## config.mk

```make
export PLATFORM = ihp-sg13g2
export DESIGN_NAME = jump_trap
export DESIGN_NICKNAME = d
export VERILOG_FILES = /design/src/rtl/jump_trap.sv
export SDC_FILE = /design/constraint.sdc
export NUM_CORES = 1
export LEC_CHECK = 0
export BUFFER_PORTS_ARGS = -buffer_cell sg13g2_buf_2
export CORE_MARGIN = 20
export CORE_UTILIZATION = 50
export DETAILED_ROUTE_END_ITERATION = 8
export HOLD_SLACK_MARGIN = 0.15
export PLACE_DENSITY = 0.72
export SYNTH_ARGS = -nofsm -noshare
export SYNTH_HDL_FRONTEND = slang
export SYNTH_SLANG_ARGS = --single-unit
```

## constraint.sdc

```tcl
create_clock -name clk -period 3.3 [get_ports clk]
set_input_delay 0.825 -clock clk [delete_from_list [all_inputs] [get_ports clk]]
set_output_delay 0.825 -clock clk [all_outputs]
set_load 0.02 [all_outputs]
```

## src/rtl/jump_trap.sv

```systemverilog
// jump_trap: watches Z80 operand reads after a JP nn opcode, captures
// the 16-bit target and raises a held trap when it matches the trap address.
module jump_trap #(
    parameter int TIMEOUT = 255
) (
    input  logic        clk,
    input  logic        reset_n,
    input  logic        m1_n,
    input  logic        mreq_n,
    input  logic        rd_n,
    input  logic [7:0]  data,
    input  logic        new_isr,
    input  logic        last_isr_jmp,
    input  logic        cfg_we,
    input  logic [1:0]  cfg_sel,
    input  logic [7:0]  cfg_data,
    input  logic        trap_ack,
    output logic        trap,
    output logic [15:0] jmp_target,
    output logic        busy
);

    typedef enum logic [2:0] {
        S_IDLE,
        S_LO,
        S_HI,
        S_CMP,
        S_TRAP
    } state_t;

    localparam logic [7:0] TO_LIM = 8'(TIMEOUT);

    state_t      state;
    state_t      state_nx;

    logic [1:0]  m1_sy;
    logic [1:0]  mreq_sy;
    logic [1:0]  rd_sy;
    logic        m1_d;
    logic        act_d;
    logic        samp;
    logic [7:0]  cap;
    logic [7:0]  cnt;
    logic [15:0] tgt;
    logic [15:0] trap_addr;
    logic        en;

    logic        m1_s;
    logic        act;
    logic        m1_rise;
    logic        m1_fall;
    logic        rd_end;
    logic        to_hit;
    logic        cnt_clr;
    logic        ld_lo;
    logic        ld_hi;
    logic        ld_tgt;

    assign m1_s    = m1_sy[1];
    assign act     = ~mreq_sy[1] & ~rd_sy[1] & m1_s;
    assign m1_rise = m1_s & ~m1_d;
    assign m1_fall = ~m1_s & m1_d;
    assign rd_end  = act_d & ~act;
    assign to_hit  = (cnt == TO_LIM);

    assign busy = (state == S_LO) || (state == S_HI);
    assign trap = (state == S_TRAP);

    // Strobe synchronizers idle high so reset never looks like bus activity
    always_ff @(posedge clk or negedge reset_n) begin
        if (!reset_n) begin
            m1_sy   <= 2'b11;
            mreq_sy <= 2'b11;
            rd_sy   <= 2'b11;
            m1_d    <= 1'b1;
            act_d   <= 1'b0;
            samp    <= 1'b0;
            cap     <= 8'h00;
        end else begin
            m1_sy   <= {m1_sy[0], m1_n};
            mreq_sy <= {mreq_sy[0], mreq_n};
            rd_sy   <= {rd_sy[0], rd_n};
            m1_d    <= m1_s;
            act_d   <= act;
            samp    <= m1_rise;
            if (act) begin
                cap <= data;
            end
        end
    end

    always_ff @(posedge clk or negedge reset_n) begin
        if (!reset_n) begin
            state <= S_IDLE;
        end else begin
            state <= state_nx;
        end
    end

    // Aborts take priority over a read-end landing in the same cycle
    always_comb begin
        state_nx = state;
        cnt_clr  = 1'b0;
        ld_lo    = 1'b0;
        ld_hi    = 1'b0;
        ld_tgt   = 1'b0;
        unique case (state)
            S_IDLE: begin
                if (samp && new_isr && last_isr_jmp) begin
                    state_nx = S_LO;
                    cnt_clr  = 1'b1;
                end
            end
            S_LO: begin
                if (m1_fall || to_hit) begin
                    state_nx = S_IDLE;
                end else if (rd_end) begin
                    state_nx = S_HI;
                    ld_lo    = 1'b1;
                    cnt_clr  = 1'b1;
                end
            end
            S_HI: begin
                if (m1_fall || to_hit) begin
                    state_nx = S_IDLE;
                end else if (rd_end) begin
                    state_nx = S_CMP;
                    ld_hi    = 1'b1;
                end
            end
            S_CMP: begin
                ld_tgt = 1'b1;
                if (en && (tgt == trap_addr)) begin
                    state_nx = S_TRAP;
                end else begin
                    state_nx = S_IDLE;
                end
            end
            S_TRAP: begin
                if (trap_ack) begin
                    state_nx = S_IDLE;
                end
            end
            default: begin
                state_nx = S_IDLE;
            end
        endcase
    end

    always_ff @(posedge clk or negedge reset_n) begin
        if (!reset_n) begin
            cnt        <= 8'h00;
            tgt        <= 16'h0000;
            jmp_target <= 16'h0000;
        end else begin
            if (cnt_clr) begin
                cnt <= 8'h00;
            end else if (busy && (cnt != 8'hFF)) begin
                cnt <= cnt + 8'h01;
            end
            if (ld_lo) begin
                tgt[7:0] <= cap;
            end
            if (ld_hi) begin
                tgt[15:8] <= cap;
            end
            if (ld_tgt) begin
                jmp_target <= tgt;
            end
        end
    end

    // Compare in CMP sees pre-edge values since these update on the same edge
    always_ff @(posedge clk or negedge reset_n) begin
        if (!reset_n) begin
            trap_addr <= 16'h0000;
            en        <= 1'b0;
        end else if (cfg_we) begin
            unique case (cfg_sel)
                2'd0:    trap_addr[7:0]  <= cfg_data;
                2'd1:    trap_addr[15:8] <= cfg_data;
                2'd2:    en              <= cfg_data[0];
                default: ;
            endcase
        end
    end

endmodule

```

==> qor.txt, run 1 <==
CTS root buffer - buf_4
Period utilisation layout - 0.573
Top_reg_cell synth - dfrbpq_1
CTS max path bufs - 2
Max-cap violation count - 0
DRC - 0
Total power - 2.31 mW
Fin. max-slew vios - 0
Post-CTS Hold Fix Bufs - 0
Share of cells above drive strength 1 - 0.204
Register area - 0.00377 mm2
Worst Path Required - 2470 ps
Leakage - 338 nW
Multi-input gate area - 0.00205 mm2
Critical path type - flop to output port
Yosys top cell by area - dfrbpq_1
CP Capture Type - output port
Die Width - 149 um
Final ANT Viol Nets - 0
# H-tree levels - 4
Combinational fraction of design power - 0.085
All-Layer GR Usage - 0.0604
Largest net degree at the start of global routing - 17
Pre-antenna DRT Iters - 2
Layout net count - 339
#FFs+latches synth - 77
Post CTS Setup Buffer Count - 0
Final Cell Area - 0.00679 mm2
Maximum vdd drop - 2.76 mV
Mapped Nets - 267
Ranking of synthesized cells by area - dfrbpq_1 (64%), mux2_1 (18%), xor2_1 (3.7%)
Number of global-route vias before repair - 2159
DR vias - 1898
Sink Count - 77
Min Tclk post-route - 1890 ps
RSZ-0062 raised after global routing - no
Placer Congestion - 0.484
Top-area cell type share of the netlist area - 0.636
Max stage delay cell, worst path - dfrbpq_1
PD cells - 339 mW/mm2
Core Area - 0.0115 mm2
Vert. Die Dim - 149 um
Switching Share - 0.167
Startpoint Class - flop
Cell Area, Synth - 0.00593 mm2
Initial DRC Count - 77
Fmax - 529 MHz
Max incr delay on CP - 260 ps
CTS tree - done
Setup TNS - 0 ps
Arr. time, crit path - 1060 ps
Least-Margin Pin Slew - 510 ps
First-pass GRT wire length - 14200 um
Post-Synthesis Cells - 240
Starting Density - 0.517
Slew margin rel. - 0.797
Fin. Hold Viols - 0
# diodes - 0
Placed cell areas - 0.00639 mm2
Clock-pin transition on the worst setup and hold timing paths - 30 ps
Clk network pwr share - 0.262
Final Util - 0.592
Synthesized area per cell - 24.7 um2
Post-synthesis sequential area ratio - 0.636
Internal - 1.92 mW
Worst Hold Class - flop to flop
Synth cell types - 28
YS warnings - 1
IO Count - 45
Initial antenna violation count - 0
Die ar. - 0.0222 mm2
Average wire per standard cell - 28.6 um
Status - finished, violations left
Post-CTS resize count - 0
DRT Wirelength - 8950 um
Port bufs - 44
# setup viols final - 0
Vias per cell - 6.06
CTS buffer count - 17
Worst-Skew Late Latency - 330 ps
Max-fanout violation count - 1
TAP cells - 0
CP cell instances - xnor2_1 -> or2_1 -> inv_1 -> buf_2
Total global routing overflow - 0
Psw - 0.384 mW
Layout Area Growth over Synthesis - 14.5%
Crit-path max FO - 8
Row cnt - 28
Clock skew - 3.74 ps
Violated checks - max-fanout violations
Detailed placement HPWL - 6640 um
Fillers - 563
Register share of total power - 0.653
-- registers in the layout, indices dropped and copies added, names as in the netlist --
name        flops
tgt            16
samp            1
mreq_sy         2
cap             8
act_d           1
m1_sy           2
state           3
rd_sy           2
jmp_target     16
m1_d            1
en              1
trap_addr      16
cnt             8
-- synth_stat cells, types with 2 or more instances --
library cell / n
o21ai_1: 3
nand3_1: 7
and4_1: 4
buf_2: 2
nand4_1: 3
nand2_1: 2
dfrbpq_1: 77
nor4_1: 5
a21oi_1: 6
and2_1: 6
xor2_1: 15
nor3_1: 5
nand2b_1: 3
or2_1: 2
a21o_1: 4
mux2_1: 59
xnor2_1: 3
inv_1: 11
nand3b_1: 4
nor3_2: 2
nor2_1: 4
buf_1: 3
nor2b_1: 4
a221oi_1: 2
-- worst paths after layout --
| kind | from | endpoint | slack [ps] | cells after the start |
|---|---|---|---|---|
| setup reg to reg | cnt[4] | tgt[8] | 1960 | 4 |
| hold / removal | m1_sy[0] | m1_sy[1] | 190 | 0 |
| max in group asynchronous | reset_n | m1_sy[0] | 1890 | 4 |
| hold reg to reg | m1_sy[0] | m1_sy[1] | 190 | 0 |
| setup / recovery | state[0] | busy | 1410 | 4 |
| min in group asynchronous | reset_n | state[0] | 720 | 1 |
-- metrics by stage --
stage | hold slack [ps] | cells | worst slack, ps
global route | 193 | 313 | 1290
finish | 191 | 313 | 1410
CTS | 191 | 313 | 1400
global placement | 184 | 293 | 1570
floorplan | 184 | 240 | 1860
detailed placement | 184 | 293 | 1550
-- cell usage in the layout, fill, tap and decap left out, types with 2 or more instances in the layout --
cell type / netlist / layout
xnor2_1: 3 / 3
buf_2: 2 / 44
inv_1: 11 / 14
xor2_1: 15 / 15
a21o_1: 4 / 4
dfrbpq_1: 77 / 77
buf_1: 3 / 15
nand2_1: 2 / 2
and4_1: 4 / 4
or2_1: 2 / 2
buf_8: 0 / 16
nand3b_1: 4 / 4
nand4_1: 3 / 3
nor3_1: 5 / 5
nor4_1: 5 / 5
nand2b_1: 3 / 3
nor2_1: 4 / 4
nor3_2: 2 / 2
a21oi_1: 6 / 6
nor2b_1: 4 / 4
and2_1: 6 / 6
o21ai_1: 3 / 3
nand3_1: 7 / 7
a221oi_1: 2 / 2
mux2_1: 59 / 59
-- logic make-up (layout without fill, tap and decap cells) --
kind of cell / count (synthesis) / after routing / synth area share
AND/OR/NAND/NOR: 54 / 54 / 0.0933
XOR/XNOR: 18 / 18 / 0.0440
buffers and inverters: 17 / 90 / 0.0193
AO/OA/AOI/OAI: 15 / 15 / 0.0272
flip-flops: 77 / 77 / 0.636
multiplexers: 59 / 59 / 0.180
-- worst max-delay path: cells and delay by family (launching register included) --
kind | cells | cell delay (ps)
buf+inv | 2 | 210
xor+xnor | 1 | 120
simple gates | 1 | 140
flops | 1 | 260
-- layer usage --
metal | vias up | routed length, um | track usage
Metal5 | - | 0 | 0
Metal4 | 0 | 18 | 0
Metal3 | 2 | 4080 | 0.0984
Metal2 | 835 | 4850 | 0.149
Metal1 | 1061 | - | -
-- area by class of cell --
type,instances,share of cell area
flip-flops and latches,77,0.555
clock inverters,3,0.00240
inverters,11,0.00881
repair buffers,59,0.0748
clock buffers,17,0.0577
multi-input cells,146,0.301
-- power by group through the flow --
stage / sequential (mW) / clock (mW) / combinational (mW)
3_3_place_gp: 1.52 / 0 / 0.191
3_5_place_dp: 1.52 / 0 / 0.196
4_1_cts: 1.51 / 0.617 / 0.197
6_report: 1.51 / 0.604 / 0.195
2_1_floorplan: 1.50 / 0 / 0.141
5_1_grt: 1.52 / 0.658 / 0.218
Power figures use the tool's default switching activity.
==> run 2: changes to the inputs <==
--- a/config.mk
+++ b/config.mk
@@ -5,12 +5,13 @@
 export SDC_FILE = /design/constraint.sdc
 export NUM_CORES = 1
 export LEC_CHECK = 0
+export ABC_AREA = 1
 export BUFFER_PORTS_ARGS = -buffer_cell sg13g2_buf_2
 export CORE_MARGIN = 20
 export CORE_UTILIZATION = 50
 export DETAILED_ROUTE_END_ITERATION = 8
 export HOLD_SLACK_MARGIN = 0.15
-export PLACE_DENSITY = 0.72
+export PLACE_DENSITY = 0.75
 export SYNTH_ARGS = -nofsm -noshare
 export SYNTH_HDL_FRONTEND = slang
 export SYNTH_SLANG_ARGS = --single-unit
==> constraint.sdc (replaced) <==
create_clock -name clk -period 1.55 [get_ports clk]
set_input_delay 0.3875 -clock clk [delete_from_list [all_inputs] [get_ports clk]]
set_output_delay 0.3875 -clock clk [all_outputs]
set_load 0.02 [all_outputs]
==> qor.txt, run 2 <==
Status - finished, violations left
Violated checks - max-fanout violations
All-Layer GR Usage - 0.0635
Post-Synthesis Cells - 348
Vias per cell - 5.67
GRT Metal4 Usage - 0.000416
Crit-path max FO - 4
Post CTS Setup Buffer Count - 0
Commonest non-fill, non-tap cell in the layout - dfrbpq_1
#FFs+latches synth - 77
DR WL Metal4 - 349 um
First-pass GRT wire length - 15600 um
CP top delay family - simple AND/OR/NAND/NOR gates
Placed cell count - 408
Worst Hold Class - flop to flop
# diodes - 0
Arr. time, crit path - 990 ps
CP cell instances - inv_1 -> nor2_1 -> nand2_1 -> nand2_1 -> buf_2
Cell Area, Synth - 0.00608 mm2
Pre-antenna DRT Iters - 4
Fillers - 615
Max stage delay cell, worst path - dfrbpq_1
Placed cell areas - 0.00653 mm2
Total global routing overflow - 0
Final Cell Area - 0.00698 mm2
CTS max path bufs - 2
Post-synthesis sequential area ratio - 0.620
DRC - 0
Top-area cell type share of the netlist area - 0.620
CP Capture Type - output port
Busiest layer in global routing - Metal2
Post-CTS Hold Fix Bufs - 3
Row cnt - 28
GRT Metal3 Usage - 0.0961
Largest net degree at the start of global routing - 17
Layout Area Growth over Synthesis - 14.9%
Commonest cells in the netlist - dfrbpq_1 (77), nand2_1 (68), o21ai_1 (48), inv_1 (43), nor2_1 (36)
Critical path type - flop to output port
Average wire per standard cell - 22.6 um
Placer Congestion - 0.487
Synth cell types - 24
Crit path top cell by count - nand2_1
Fin. max-slew vios - 0
Clock-pin transition on the worst setup and hold timing paths - 30 ps
DRT Wirelength - 9720 um
Detailed placement HPWL - 7710 um
Hold slack - 193 ps
Count leader, synth - dfrbpq_1
Initial DRC Count - 129
Period utilisation layout - 0.887
Post-CTS resize count - 0
CTS buffer count - 17
CTS root buffer - buf_4
Final ANT Viol Nets - 0
Starting Density - 0.523
Max-fanout violation count - 1
RSZ-0062 raised after global routing - no
Max-cap violation count - 0
Max incr delay on CP - 200 ps
Most frequent cells in the layout - dfrbpq_1 (77), nand2_1 (68), o21ai_1 (48)
Worst Path Required - 1160 ps
Synthesized area per cell - 17.5 um2
Maximum vdd drop - 11.0 mV
Initial antenna violation count - 0
CTS tree - done
Die Width - 150 um
Leakage - 330 nW
# H-tree levels - 4
Fin. Hold Viols - 0
# setup viols final - 0
Layout Cells excl Fill - 431
Metal2 Routed Length - 5240 um
Metal2 usage - 0.166
DR vias - 2444
TAP cells - 0
Biggest regs - jmp_target x16, tgt x16, trap_addr x16
Vert. Die Dim - 150 um
Least-Margin Pin Slew - 352 ps
Startpoint Class - flop
Top_reg_cell synth - dfrbpq_1
Core Area - 0.0116 mm2
Yosys top cell by area - dfrbpq_1
Die ar. - 0.0226 mm2
Number of global-route vias before repair - 2541
Layout net count - 457
Min Tclk post-route - 1370 ps
Fmax - 727 MHz
Clock skew - 3.38 ps
Worst-Skew Late Latency - 330 ps
Sink Count - 77
PD cells - 839 mW/mm2
Metal3 WL - 4130 um
Ranking of synthesized cells by area - dfrbpq_1 (62%), nand2_1 (8.1%), o21ai_1 (7.2%)
Setup TNS - 0 ps
Port bufs - 44
CP Buf/Inv Count - 2
Slew margin rel. - 0.860
Mapped Nets - 375
YS warnings - 1
IO Count - 45
Share of cells above drive strength 1 - 0.155
[run 2: cell count changes after synthesis, sizes merged, moves of 6 or more]
cell / delta
nand2: +68
mux2: -53
o21ai: +45
inv: +32
nor2: +32
xor2: -13
nor2b: +7
xnor2: +7
buf: +6
[run 2: kinds of logic after synthesis]
family / Yosys count / share of synthesized area
AND/OR/NAND/NOR: 140 / 0.181
buffers and inverters: 55 / 0.0651
multiplexers: 6 / 0.0179
XOR/XNOR: 12 / 0.0286
flip-flops: 77 / 0.620
AO/OA/AOI/OAI: 58 / 0.0868
[run 2: final timing paths]
kind                            start  slack, ps       endpoint  cells after the start
setup / recovery             state[0]        180           busy                      5
hold / removal             mreq_sy[0]        190     mreq_sy[1]                      0
setup reg to reg               cnt[1]        340         tgt[2]                      7
hold reg to reg            mreq_sy[0]        190     mreq_sy[1]                      0
max in group asynchronous     reset_n        840         tgt[9]                      3
min in group asynchronous     reset_n        290  jmp_target[6]                      1
[run 2: metrics by stage]
step / util / total power, mW / setup WS, ps
2_1_floorplan: - / 4.22 / 514
3_3_place_gp: 0.561 / 4.57 / 416
3_5_place_dp: 0.561 / 4.62 / 363
4_1_cts: 0.600 / 5.90 / 159
5_1_grt: 0.600 / 6.13 / 69.9
6_report: 0.600 / 5.86 / 175
[run 2: area by class of cell]
class,count,area [um2],share of cell area
flip-flops and latches,77,3770,0.540
clock buffers,17,392,0.0561
clock inverters,3,16.3,0.00234
inverters,43,234,0.0335
repair buffers,75,657,0.0941
multi-input cells,216,1910,0.274
[run 2: where the power goes]
part | switching (mW) | internal, mW | total [mW]
Clock | 0.487 | 0.783 | 1.27
Combinational | 0.585 | 0.421 | 1.01
Sequential | 0.222 | 3.36 | 3.58
Total | 1.29 | 4.56 | 5.86
[run 2: metal layers]
layer | vias up | part of all wire
Metal5 | - | 0
Metal4 | 0 | 0.036
Metal3 | 57 | 0.43
Metal2 | 1056 | 0.54
Metal1 | 1331 | -
==> run 3: changes to the inputs <==
--- a/config.mk
+++ b/config.mk
@@ -5,7 +5,6 @@
 export SDC_FILE = /design/constraint.sdc
 export NUM_CORES = 1
 export LEC_CHECK = 0
-export ABC_AREA = 1
 export BUFFER_PORTS_ARGS = -buffer_cell sg13g2_buf_2
 export CORE_MARGIN = 20
 export CORE_UTILIZATION = 50
==> qor.txt, run 3 (synthesized netlist as in run 1, its figures left out) <==
Max stage delay cell, worst path - dfrbpq_2
Commonest non-fill, non-tap cell in the layout - dfrbpq_1
Pre-antenna DRT Iters - 4
Crit path from - state[0]
CTS max path bufs - 2
Detailed placement HPWL - 6970 um
PD cells - 709 mW/mm2
Max incr delay on CP - 220 ps
Biggest regs - jmp_target x16, tgt x16, trap_addr x16
Final Cell Area - 0.00692 mm2
Switching Share - 0.165
Clk network pwr share - 0.259
Total global routing overflow - 0
Starting Density - 0.517
Clock skew - 7.08 ps
# diodes - 0
Startpoint Class - flop
Fillers - 569
Sink Count - 77
Dpl ws - 286 ps
Vias per cell - 6.02
Final ANT Viol Nets - 0
CTS tree - done
Placer Congestion - 0.488
Worst Hold Class - flop to flop
Setup TNS - 0 ps
Row cnt - 28
Crit-path max FO - 8
RR Startpoint - state[0]
DR vias - 1956
Fmax - 707 MHz
Arr. time, crit path - 1030 ps
Worst Path Required - 1160 ps
Die Width - 149 um
# H-tree levels - 4
Fin. max-slew vios - 0
Post CTS Setup Buffer Count - 0
Share of cells above drive strength 1 - 0.212
CP Capture Type - output port
Vert. Die Dim - 149 um
Die ar. - 0.0222 mm2
TAP cells - 0
Min Tclk post-route - 1410 ps
Clock-pin transition on the worst setup and hold timing paths - 30 ps
Max-cap violation count - 0
Psw - 0.809 mW
Combinational fraction of design power - 0.088
Leakage - 330 nW
Most frequent cells in the layout - dfrbpq_1 (75), mux2_1 (59), buf_2 (47)
Placed cell areas - 0.00646 mm2
Maximum vdd drop - 7.13 mV
Initial antenna violation count - 0
Number of global-route vias before repair - 2098
Initial DRC Count - 124
CTS buffer count - 17
IO Count - 45
RSZ-0062 raised after global routing - no
Least-Margin Pin Slew - 469 ps
All-Layer GR Usage - 0.0599
Register share of total power - 0.653
CTS root buffer - buf_4
Status - finished, violations left
Critical path type - flop to output port
Core Area - 0.0115 mm2
Setup WS post-layout - 136 ps
Layout Area Growth over Synthesis - 16.6%
DRC - 0
Port bufs - 44
Slew margin rel. - 0.813
Max-fanout violation count - 1
First-pass GRT wire length - 14100 um
Period utilisation layout - 0.912
Worst Hold Launch - mreq_sy[0]
Largest net degree at the start of global routing - 17
Internal - 4.10 mW
Layout net count - 351
Violated checks - max-fanout violations
DRT Wirelength - 9180 um
Fin. Hold Viols - 0
CP cell instances - xnor2_1 -> or2_1 -> inv_1 -> buf_2
Average wire per standard cell - 28.2 um
Worst-Skew Late Latency - 330 ps
# setup viols final - 0
run 3: cell count changes in the layout (fill, tap and decap cells not counted), moves of 13 or more:
cell,delta
xor2_1,+13
nand2_1,-66
mux2_1,+53
nor2_1,-32
inv_1,-32
o21ai_1,-45
run 3: metrics by stage:
step	std cells	power, mW	hold WS [ps]	utilization
2_1_floorplan	240	3.49	184	-
3_3_place_gp	302	3.64	184	0.562
3_5_place_dp	302	3.66	184	0.562
4_1_cts	324	4.94	152	0.601
5_1_grt	325	5.07	194	0.603
6_report	325	4.91	193	0.603
run 3: final timing paths:
check                                 to  slack [ps]  depth (start not counted)
max reg2reg                       cnt[4]         350                          4
max                                 busy         140                          4
min reg2reg                   mreq_sy[1]         190                          0
max in group asynchronous  jmp_target[4]         780                          3
min                           mreq_sy[1]         190                          0
min in group asynchronous         cap[1]         250                          1
run 3: critical path, delay by kind of cell, from the launching register on:
kind	cells	cell delay, ps
XOR/XNOR	1	120
buffers and inverters	2	210
flip-flops	1	220
AND/OR/NAND/NOR	1	140
run 3: area by class of cell:
type / instances / area, um2 / area share
inverter: 11 / 59.9 / 0.00865
clock buffer: 17 / 392 / 0.0566
multi-input combinational: 146 / 2050 / 0.296
clock inverter: 3 / 16.3 / 0.00236
timing repair buffer: 71 / 628 / 0.0907
sequential: 77 / 3780 / 0.546
run 3: repair_timing:
action	4_1_cts	5_1_grt
hold buffers	2	1
resized for setup	0	2
endpoints found under the hold margin	2	1
setup endpoints to repair	0	1
run 3: power groups by stage:
stage	combinational [mW]	sequential, mW	clock [mW]
final	0.430	3.21	1.27
after global routing	0.468	3.23	1.37
after CTS	0.433	3.21	1.30
after detailed placement	0.429	3.23	0
after global placement	0.412	3.23	0
after floorplan	0.300	3.19	0
run 3: routing by layer:
| metal | wire length, um | track usage | vias up |
|---|---|---|---|
| Metal1 | - | - | 1082 |
| Metal2 | 5040 | 0.153 | 854 |
| Metal3 | 4040 | 0.0936 | 20 |
| Metal4 | 100 | 0 | 0 |
| Metal5 | 0 | 0 | - |
